[src/rtl/rv_uart_rx.sv]
// 8N1 UART receiver with a 2-flop input synchronizer and first-word fall-through byte storage.
// Define RV_UART_RX_FIFO_EN for a FIFO_DEPTH-entry FIFO; otherwise a single holding register.
`timescale 1ns/1ps

module rv_uart_rx #(
  parameter int unsigned DIV        = 868,
  parameter int unsigned FIFO_DEPTH = 16
) (
  input  logic       clk,
  input  logic       xreset,
  input  logic       rxd,
  input  logic       rd,
  input  logic       err_clr,
  output logic [7:0] rdata,
  output logic       rx_avail,
  output logic       rx_full,
  output logic       frame_err,
  output logic       overrun
);

  localparam logic [15:0] CntBit  = 16'(DIV - 1);
  localparam logic [15:0] CntHalf = 16'(DIV / 2 - 1);

  localparam logic [1:0] StIdle  = 2'd0;
  localparam logic [1:0] StStart = 2'd1;
  localparam logic [1:0] StData  = 2'd2;
  localparam logic [1:0] StStop  = 2'd3;

  logic [1:0]  r_sync;
  logic        r_rxs_prev;
  logic        w_rxs;

  logic [1:0]  r_state, w_state_d;
  logic [15:0] r_cnt, w_cnt_d;
  logic [2:0]  r_idx, w_idx_d;
  logic [7:0]  r_shift, w_shift_d;

  logic        w_push;
  logic        w_stop_bad;
  logic        w_pop;
  logic        w_wr;
  logic        w_ovf;

  logic        r_frame_err, w_frame_err_d;
  logic        r_overrun, w_overrun_d;

  assign w_rxs = r_sync[1];

  always_ff @(posedge clk or negedge xreset) begin
    if (!xreset) begin
      r_sync     <= 2'b11;
      r_rxs_prev <= 1'b1;
    end else begin
      r_sync     <= {r_sync[0], rxd};
      r_rxs_prev <= w_rxs;
    end
  end

  // Falling-edge detect on the synchronized line means a low stop bit must go high
  // again before the next start can be recognized.
  always_comb begin
    w_state_d  = r_state;
    w_cnt_d    = r_cnt;
    w_idx_d    = r_idx;
    w_shift_d  = r_shift;
    w_push     = 1'b0;
    w_stop_bad = 1'b0;
    case (r_state)
      StIdle: begin
        if (r_rxs_prev && !w_rxs) begin
          w_state_d = StStart;
          w_cnt_d   = CntHalf;
        end
      end
      StStart: begin
        if (r_cnt == 16'd0) begin
          if (w_rxs) begin
            w_state_d = StIdle;
          end else begin
            w_state_d = StData;
            w_cnt_d   = CntBit;
            w_idx_d   = 3'd0;
          end
        end else begin
          w_cnt_d = r_cnt - 16'd1;
        end
      end
      StData: begin
        if (r_cnt == 16'd0) begin
          w_shift_d[r_idx] = w_rxs;
          w_cnt_d          = CntBit;
          w_idx_d          = r_idx + 3'd1;
          if (r_idx == 3'd7) begin
            w_state_d = StStop;
          end
        end else begin
          w_cnt_d = r_cnt - 16'd1;
        end
      end
      StStop: begin
        if (r_cnt == 16'd0) begin
          w_state_d  = StIdle;
          w_push     = w_rxs;
          w_stop_bad = !w_rxs;
        end else begin
          w_cnt_d = r_cnt - 16'd1;
        end
      end
      default: begin
        w_state_d = StIdle;
      end
    endcase
  end

  always_ff @(posedge clk or negedge xreset) begin
    if (!xreset) begin
      r_state <= StIdle;
      r_cnt   <= 16'd0;
      r_idx   <= 3'd0;
      r_shift <= 8'h00;
    end else begin
      r_state <= w_state_d;
      r_cnt   <= w_cnt_d;
      r_idx   <= w_idx_d;
      r_shift <= w_shift_d;
    end
  end

`ifdef RV_UART_RX_FIFO_EN
  localparam int unsigned AW = $clog2(FIFO_DEPTH);

  logic [7:0]  r_mem [FIFO_DEPTH];
  logic [AW:0] r_wptr;
  logic [AW:0] r_rptr;
  logic        w_empty;
  logic        w_full;

  assign w_empty = (r_wptr == r_rptr);
  assign w_full  = (r_wptr[AW] != r_rptr[AW]) && (r_wptr[AW-1:0] == r_rptr[AW-1:0]);

  // A same-cycle pop frees the slot the push lands in, so a full FIFO still accepts.
  assign w_pop = rd && !w_empty;
  assign w_wr  = w_push && (!w_full || w_pop);
  assign w_ovf = w_push && w_full && !w_pop;

  always_ff @(posedge clk or negedge xreset) begin
    if (!xreset) begin
      r_wptr <= '0;
      r_rptr <= '0;
    end else begin
      if (w_wr) begin
        r_wptr <= r_wptr + 1'b1;
      end
      if (w_pop) begin
        r_rptr <= r_rptr + 1'b1;
      end
    end
  end

  always_ff @(posedge clk) begin
    if (w_wr) begin
      r_mem[r_wptr[AW-1:0]] <= r_shift;
    end
  end

  assign rdata    = w_empty ? 8'h00 : r_mem[r_rptr[AW-1:0]];
  assign rx_avail = !w_empty;
  assign rx_full  = w_full;
`else
  logic [7:0] r_hold;
  logic       r_valid;
  logic       w_unused_depth;

  assign w_unused_depth = ^FIFO_DEPTH;

  assign w_pop = rd && r_valid;
  assign w_wr  = w_push && (!r_valid || w_pop);
  assign w_ovf = w_push && r_valid && !w_pop;

  always_ff @(posedge clk or negedge xreset) begin
    if (!xreset) begin
      r_hold  <= 8'h00;
      r_valid <= 1'b0;
    end else begin
      if (w_wr) begin
        r_hold  <= r_shift;
        r_valid <= 1'b1;
      end else if (w_pop) begin
        r_valid <= 1'b0;
      end
    end
  end

  assign rdata    = r_valid ? r_hold : 8'h00;
  assign rx_avail = r_valid;
  assign rx_full  = r_valid;
`endif

  // Setting events take priority over err_clr in the same cycle.
  always_comb begin
    w_frame_err_d = r_frame_err;
    w_overrun_d   = r_overrun;
    if (err_clr) begin
      w_frame_err_d = 1'b0;
      w_overrun_d   = 1'b0;
    end
    if (w_stop_bad) begin
      w_frame_err_d = 1'b1;
    end
    if (w_ovf) begin
      w_overrun_d = 1'b1;
    end
  end

  always_ff @(posedge clk or negedge xreset) begin
    if (!xreset) begin
      r_frame_err <= 1'b0;
      r_overrun   <= 1'b0;
    end else begin
      r_frame_err <= w_frame_err_d;
      r_overrun   <= w_overrun_d;
    end
  end

  assign frame_err = r_frame_err;
  assign overrun   = r_overrun;

endmodule

[config.mk]
export PLATFORM = asap7
export DESIGN_NAME = rv_uart_rx
export DESIGN_NICKNAME = d
export VERILOG_FILES = /design/src/rtl/rv_uart_rx.sv
export SDC_FILE = /design/constraint.sdc
export NUM_CORES = 1
export LEC_CHECK = 0
export BUFFER_PORTS_ARGS = -buffer_cell BUFx3_ASAP7_75t_R
export CAP_MARGIN = 20
export CORE_MARGIN = 1
export CORE_UTILIZATION = 55
export CORNER = BC
export DETAILED_ROUTE_END_ITERATION = 8
export MAX_ROUTING_LAYER = M5
export PLACE_DENSITY_LB_ADDON = 0.2
export SETUP_SLACK_MARGIN = 50.0
export SLEW_MARGIN = 20
export SYNTH_ARGS = -nofsm -noshare
export SYNTH_HDL_FRONTEND = slang
export SYNTH_SLANG_ARGS = --single-unit
[constraint.sdc]
# times in ps, capacitances in fF
create_clock -name clk -period 420 [get_ports clk]
set_input_delay 105 -clock clk [delete_from_list [all_inputs] [get_ports clk]]
set_output_delay 105 -clock clk [all_outputs]
set_load 0.5 [all_outputs]
* After elaboration in Yosys (flattened, before gate mapping)
Index checks and enable logic that the tools add are counted.
** Storage, ports and cells
- Bits in registers :: 43
- Input bits :: 5
- Word-level logic and storage cells :: 76
** Operators by class
- Add/subtract/negate cells :: 2
- $lt $le $gt $ge :: 2
- Equal/unequal tests :: 12
- Mux-type cells :: 30
- Reductions and logical operators :: 20
** Operators with widths (count)
- $mux W16 :: 5
- $pmux W16 S4 :: 1
- $logic_not A16 Y1 :: 1
- $sub A16 B1 Y16 const B :: 1
- $ne A2 B2 Y1 const B :: 7
- $mux W2 :: 6
- $mux W1 :: 10
- $mux W3 :: 3
- $bwmux W8 :: 1
- $mux W8 :: 1
- $pmux W2 S4 :: 1
- $reduce_bool A2 Y1 :: 4
- $logic_and A1 B1 Y1 :: 6
- $pmux W3 S2 :: 1
- $reduce_and A5 Y1 :: 1
- $eq A2 B2 Y1 const B :: 2
- $lt A3 B4 Y1 const B :: 1
- $reduce_and A4 Y1 :: 1
- $add A3 B1 Y3 const B :: 1
- $demux W1 S3 :: 1
- $eq A3 B3 Y1 const B :: 1
- $ge A3 B1 Y1 const B :: 1
- $logic_not A1 Y1 :: 3
- $ne A3 B3 Y1 const B :: 1
- 5 further kinds :: 5

* Logic depth before layout (Yosys ltp)
Gate-level depths: netlist of run 1.
- Word-level depth :: 6
- Gate-level depth with buffers :: 9

* Worst setup path after synthesis of run 1
OpenSTA, ideal clock, no wires.
- Kind :: reg-to-reg
- From :: register r_cnt[0]
- To :: register r_cnt[5]
- Setup time :: 14.6 ps
- Arrival :: 194.7 ps
- Required time :: 405.4 ps
- Path slack :: 210.6 ps
- Stages on the path, launching flop included :: 10
- Period minus slack after synthesis :: 209.4 ps
- Path through :: DFFASRHQNx1 -> BUFx6f -> AND3x1 -> BUFx6f -> AND5x2 -> AO21x1 -> BUFx6f -> OR2x6 -> BUFx12f -> OA21x2
** Between the ends
- Longest elaborated chain between the ends :: 3
** Ends and longest elaborated chain
- start: declaration :: line 34 : logic [15:0] r_cnt, w_cnt_d;
- start signal: assignment :: line 123 : r_cnt <= w_cnt_d;
- $sub A16 B1 Y16 / $logic_not A16 Y1 (equally long branches)
- $mux W16, or another cell as far along :: line 101 : if (r_cnt == 16'd0) begin
- $pmux W16 S4 / $reduce_and A3 Y1 (equally long branches)
Several ways; a longest one is shown, not always the timed one. The select of a mux whose other input is x is not followed.
A chain may end at the register's enable or synchronous reset.

* Final worst setup path of run 1
- From :: register r_valid (netlist: rx_avail)
- To :: output rx_avail
** RTL lines
- start: declaration :: line 171 : logic r_valid;
- start signal: assignment :: line 183 : r_valid <= 1'b0;
- start signal: assignment :: line 187 : r_valid <= 1'b1;
- start signal: assignment :: line 189 : r_valid <= 1'b0;
- end: declaration :: line 15 : output logic rx_avail,
No word-level cell between the ends.

==> results_dict.tcl, run 1 <==
set metrics [dict create \
    status "finished, final reports clean" \
    cts_tree "done" \
    drt-pass1-iter-count 3 \
    final_area_um2 39.3 \
    path_clk_slew_ps 28 \
    gp_congestion 0.571 \
    n_antenna_cell 0 \
    ir_worst_vdd_uv 2090 \
    crit_type "flop to primary output" \
    cts_hold_buf 0 \
    ys_ff_latch 43 \
    grt_max_degree 44 \
    area_delta_synth_final_pct 10.9 \
    slew_violations 0 \
    drc 0 \
    vias 2329 \
    drt-wirelength-per-cell_um 1.62 \
    vias_per_cell 6.69 \
    final.setup.tns_ps 0 \
    hold_viol_final 0 \
    fin_worst_skew_ps 4.84 \
    clock_path_buffers 2 \
    die_y_um 10.0 \
    clk_latency_ps 41 \
    slew_headroom_pct 67.1 \
    synth_area_um2 35.4 \
    p_per_area_nw_per_um2 9240 \
    synthArstFlopShare_pct 100 \
    cts_setup_buffers 0 \
    cts_max_level 2 \
    power.internal_uw 218 \
    dp_hpwl_um 415 \
    nFillCells 348 \
    synth_cell_types 32 \
    synth_top_area_cell "DFFASRHQNx1" \
    finalPower_uw 363 \
    grt_usage_pct 9.48 \
    io-pin-count 17 \
    hold_path.class "flop to flop" \
    period_minus_slack_ps 262 \
    clockRootBuffer "BUFx2" \
    die_w_um 10.0 \
    drt_iter0_drc 83 \
    maxCapViolCount 0 \
    fmax_ghz 3.82 \
    tightest_slew_ps 105 \
    cts.repair.resized 0 \
    yosysSeqAreaShare_pct 46.0 \
    postPlaceCellArea_um2 38.7 \
    finalCritPeriodShare_pct 62.4 \
    endpoint_kind "primary output" \
    synth_common_cells "43 x DFFASRHQNx1, 18 x AOI21x1, 17 x AND2x2, 17 x AO21x1, 17 x INVx1" \
    drive_gt1_share_pct 23.1 \
    cp-start-kind "flop" \
    clock_sinks 43 \
    grt_pass1_vias 2056 \
    grt_pass1_wl_um 951 \
    start_util_pct 56.6 \
    synthTopCellsByArea "DFFASRHQNx1 46%, AOI21x1 5.9%, AND2x2 4.2%" \
    synth_most_common_cell "DFFASRHQNx1" \
    yosys_warnings 1 \
    rsz0062_at_grt "no" \
    power_frac_seq_pct 46.5 \
    switching_share_pct 40.0 \
    p_comb_share_pct 33.7 \
    crit_required_ps 315 \
    p_leak_uw 0.0196 \
    ys.flop_type "DFFASRHQNx1" \
    finalSetupViolations 0 \
    power_frac_clock_pct 19.8 \
    placementRows 29 \
    io_buffers 16 \
    dieArea_um2 101 \
    drtAntennaViolNets 0 \
    worstPathArrival_ps 157 \
    switchingPower_uw 145 \
    synth_top_area_share_pct 46.0 \
    synth_cells 239 \
    overflow 0 \
    critical_path_peak_fanout 11 \
    fin_nets 294 \
    core_area_um2 62.6 \
    cts_buffers 5 \
    avgSynthCellArea_um2 0.148 \
    wirelength_um 563 \
    utilization_pct 62.8 \
]
[worst max-delay path, stage by stage (launching register included)]
cell,delay [ps]
DFFASRHQNx1,81
INVx1,20
BUFx3,16
[path summary, 6_finish.rpt]
path	start	end	slack, ps	cells past startpoint
setup / recovery	rx_avail$_DFFE_PN0P_	rx_avail	158	2
hold / removal	r_sync[0]$_DFF_PN1_	r_sync[1]$_DFF_PN1_	32	1
setup reg to reg	r_cnt[0]$_DFFE_PN0P_	r_cnt[13]$_DFFE_PN0P_	169	5
hold reg to reg	r_sync[0]$_DFF_PN1_	r_sync[1]$_DFF_PN1_	32	1
max in group asynchronous	xreset	r_rxs_prev$_DFF_PN1_	303	1
min in group asynchronous	xreset	r_idx[0]$_DFFE_PN0P_	74	1
[area by class of cell]
type	count	area [um^2]	area share, %
tie	43	1.88	4.79
sequential	43	16.3	41.5
clock buffer	6	0.437	1.11
clock inverter	2	0.146	0.371
inverter	18	0.802	2.04
tap	58	1.69	4.31
multi-input combinational	162	16.6	42.3
timing repair buffer	16	1.40	3.56
[power by group through the flow]
stage	logic [uW]	registers [uW]	clock network (uW)
5_1_grt	128	170	77.2
6_report	122	169	71.8
3_5_place_dp	121	171	0
2_1_floorplan	133	162	0
4_1_cts	122	168	72.6
3_3_place_gp	121	172	0
[sequential cells by signal, indices dropped and copies added, names as in the netlist]
register	count
r_state	2
r_cnt	16
frame_err	1
r_hold	8
rx_avail	1
overrun	1
r_idx	3
r_rxs_prev	1
r_shift	8
r_sync	2
[through the flow]
step,setup slack (ps),hold slack (ps),std cells
floorplan,211,30.8,281
global placement,180,31.3,340
detailed placement,177,31.8,340
CTS,157,32.2,348
global route,152,33.4,348
finish,158,32.0,348
[layout by cell type (no fill, tap or decap), types with 11 or more instances in the layout]
cell	netlist	routed
AND2x2	17	17
AND3x1	13	13
AO21x1	17	17
AOI21x1	18	18
BUFx3	1	16
DFFASRHQNx1	43	43
INVx1	17	17
NAND2x1	15	15
NOR2x1	14	14
OA21x2	14	14
OAI21x1	11	11
TIEHIx1	1	43
[layer usage]
layer	routed length, um	track usage [%]	vias to the layer above
M1	-	-	886
M2	224	18.7	1289
M3	265	13.1	145
M4	65	2.33	9
M5	8	1.70	0
M6	0	-	0
M7	0	-	-
[logic make-up after synthesis]
logic type             Yosys count  synth area share [%]
flip-flops                      43                  46.0
other                            1                 0.123
AO/OA/AOI/OAI                   73                  22.6
AND/OR/NAND/NOR                 88                  23.8
buffers and inverters           33                  6.95
XOR/XNOR                         1                 0.453
Power figures use the tool's default switching activity.
==> run 2, diff against run 1 <==
- ABC_AREA: not set -> 1
- clock period: 420 -> 220 ps (I/O delays scaled with it)
==> run 2 against run 1 <==
Net effect: final cell count is 25% higher; utilization is 8.2 points higher; non-clock buffer count is 38 higher; die area is 8.2% higher; register-to-register slack worse by 140 ps; wire length is 13% higher; clock skew is 0.72 ps lower; sequential cell count stayed put; critical path depth is 6 higher; clock power is 96% higher; first-iteration DRC count is 34% lower; synthesized cell count is 18% higher.
==> results_dict.tcl, run 2 <==
set metrics [dict create \
    status "finished, final reports clean" \
    nFillCells 373 \
    yosys_warnings 1 \
    fin_ws_ps 24.7 \
    wl_m4_um 50 \
    avgSynthCellArea_um2 0.139 \
    layout_common_cells "58 x OAI21x1, 47 x BUFx3, 44 x INVx1" \
    cp_common_cell "NOR2x2" \
    postPlaceCellArea_um2 44.0 \
    fmax_ghz 5.12 \
    grt_pass1_wl_um 1100 \
    die_y_um 10.4 \
    synth_area_um2 39.1 \
    final_area_um2 48.1 \
    pre_cts_ws_ps 7.23 \
    slew_violations 0 \
    top_register "r_cnt" \
    drive_gt1_share_pct 30.1 \
    cp-start-kind "flop" \
    grt_usage_pct 9.89 \
    cts_buffers 5 \
    synthTopCellsByArea "DFFASRHQNx1 42%, OAI21x1 17%, NOR2x1 6.3%" \
    die_w_um 10.4 \
    critPathMaxStageDelay_ps 50 \
    rsz0062_at_grt "yes" \
    io-pin-count 17 \
    critical_path_peak_fanout 8 \
    route.m3.wl_um 322 \
    final.setup.tns_ps 0 \
    clock_sinks 43 \
    io_buffers 16 \
    largest_reg_flops 16 \
    top_regs "r_cnt (16), r_hold (8), r_shift (8)" \
    critPathBufInv 1 \
    finalCritPeriodShare_pct 88.8 \
    yosysSeqAreaShare_pct 41.7 \
    ir_worst_vdd_uv 6160 \
    finalPower_uw 969 \
    clockRootBuffer "BUFx2" \
    synth_common_cells "58 x OAI21x1, 45 x INVx1, 43 x DFFASRHQNx1" \
    cts_hold_buf 0 \
    p_per_area_nw_per_um2 20100 \
    synth_top_area_cell "DFFASRHQNx1" \
    cts_tree "done" \
    tightest_slew_ps 103 \
    placementRows 30 \
    vias_per_cell 6.07 \
    wl_m2_um 258 \
    synth_cell_types 27 \
    overflow 0 \
    drtAntennaViolNets 0 \
    regArea_um2 16.3 \
    p_leak_uw 0.0267 \
    dieArea_um2 109 \
    drt_iter0_drc 55 \
    drt-pass1-iter-count 3 \
    endpoint_kind "flop" \
    fin_nets 379 \
    hold_path.class "input pin to flop" \
    synth_top_area_share_pct 41.7 \
    ys_ff_latch 43 \
    vias 2641 \
    mostFrequentLayoutCell "OAI21x1" \
    cts_max_level 2 \
    synthArstFlopShare_pct 100 \
    grt_max_degree 44 \
    ys.flop_type "DFFASRHQNx1" \
    worstPathArrival_ps 223 \
    hold_viol_final 0 \
    synth_cells 281 \
    crit_type "flop to flop" \
    slew_headroom_pct 67.9 \
    period_minus_slack_ps 195 \
    cp_slowest_cell "DFFASRHQNx1" \
    maxCapViolCount 0 \
    grt_pass1_vias 2440 \
    n_antenna_cell 0 \
    gp_congestion 0.573 \
    clk_latency_ps 41 \
    core_area_um2 67.8 \
    drc 0 \
    drt-wirelength-per-cell_um 1.47 \
    top_layer_used "M5" \
    crit_required_ps 248 \
    dp_hpwl_um 456 \
    cp_top_family "simple AND/OR/NAND/NOR gates" \
    finalSetupViolations 0 \
    crit_chain "NAND2x1 > NOR2x2 > NAND2x2 > NOR2x2 > OA21x2 > NOR2x2 > INVx3 > OAI21x1" \
    start_util_pct 57.7 \
    clock_path_buffers 2 \
    path_clk_slew_ps 30 \
    wirelength_um 639 \
    multi_input_area_um2 20.4 \
    area_delta_synth_final_pct 23.2 \
    fin_worst_skew_ps 4.12 \
    synth_most_common_cell "OAI21x1" \
]
## run 2: changes by cell type in the layout (fill, tap and decap cells not counted), moves of 8 or more
cell     delta
OA21x2      -9
AND2x2     -11
NOR2x2      +9
INVx1      +27
AND4x1      -8
BUFx3      +31
AOI21x1     -9
AO21x1     -10
OAI21x1    +47
NAND2x2    +10
NOR2x1      +9
## run 2: final cells by class
cell class | count | share of cell area, %
flip-flops and latches | 43 | 33.9
clock buffers | 6 | 0.909
multi-input cells | 180 | 42.4
repair buffers | 54 | 10.6
clock inverters | 2 | 0.303
tie cells | 43 | 3.91
inverters | 47 | 4.42
well taps | 60 | 3.63
## run 2: worst reg2reg max path, delay by kind of cell (launching register included)
family          cells  stage delay [ps]
simple gates        5               86
flops               1               50
buf+inv             1               11
compound gates      2               35
## run 2: cell families (layout without fill, tap and decap cells)
| kind of cell | Yosys count | count (layout) | share of synthesized area [%] |
|---|---|---|---|
| simple gates | 89 | 89 | 22.6 |
| compound gates | 81 | 81 | 23.5 |
| buf+inv | 57 | 109 | 7.98 |
| flops | 43 | 43 | 41.7 |
| xor+xnor | 10 | 10 | 4.10 |
| other cells | 1 | 43 | 0.112 |
## run 2: per-layer routing
metal	global-route usage (%)	vias up
M2	18.0	1492
M7	-	-
M3	15.4	116
M5	1.58	0
M4	1.96	9
M1	-	1024
M6	-	0
## run 2: final timing paths
path                                             end  slack, ps  cells after the start                  from
worst max-delay path            r_cnt[4]$_DFFE_PN0P_         25                      8  r_cnt[3]$_DFFE_PN0P_
worst min-delay path             r_sync[0]$_DFF_PN1_          9                      1                   rxd
worst max register to register  r_cnt[4]$_DFFE_PN0P_         25                      8  r_cnt[3]$_DFFE_PN0P_
worst min register to register   r_sync[1]$_DFF_PN1_         32                      1   r_sync[0]$_DFF_PN1_
max in group asynchronous        r_sync[0]$_DFF_PN1_        151                      1                xreset
min in group asynchronous       r_cnt[1]$_DFFE_PN0P_         22                      1                xreset
## run 2: through the flow
step / utilization, % / hold WS, ps / std cells
floorplan: - / 29.2 / 323
global route: 71.0 / 7.37 / 435
finish: 71.0 / 9.38 / 435
detailed placement: 64.9 / 31.9 / 400
CTS: 70.4 / 9.08 / 431
global placement: 64.9 / 31.3 / 400
## run 2: timing repair
action,CTS,global route
gates resized for setup,23,3
endpoints found under the setup margin,49,50
cloned,2,1
endpoints found under the hold margin,0,0
setup buffers,21,3
pin swaps,32,10
## run 2: report_power, final
group / leakage [uW] / switching [uW] / internal (uW) / total, uW
clock: 0.000359 / 98.9 / 41.9 / 141
combinational: 0.0216 / 313 / 213 / 526
sequential: 0.00468 / 34.5 / 267 / 302
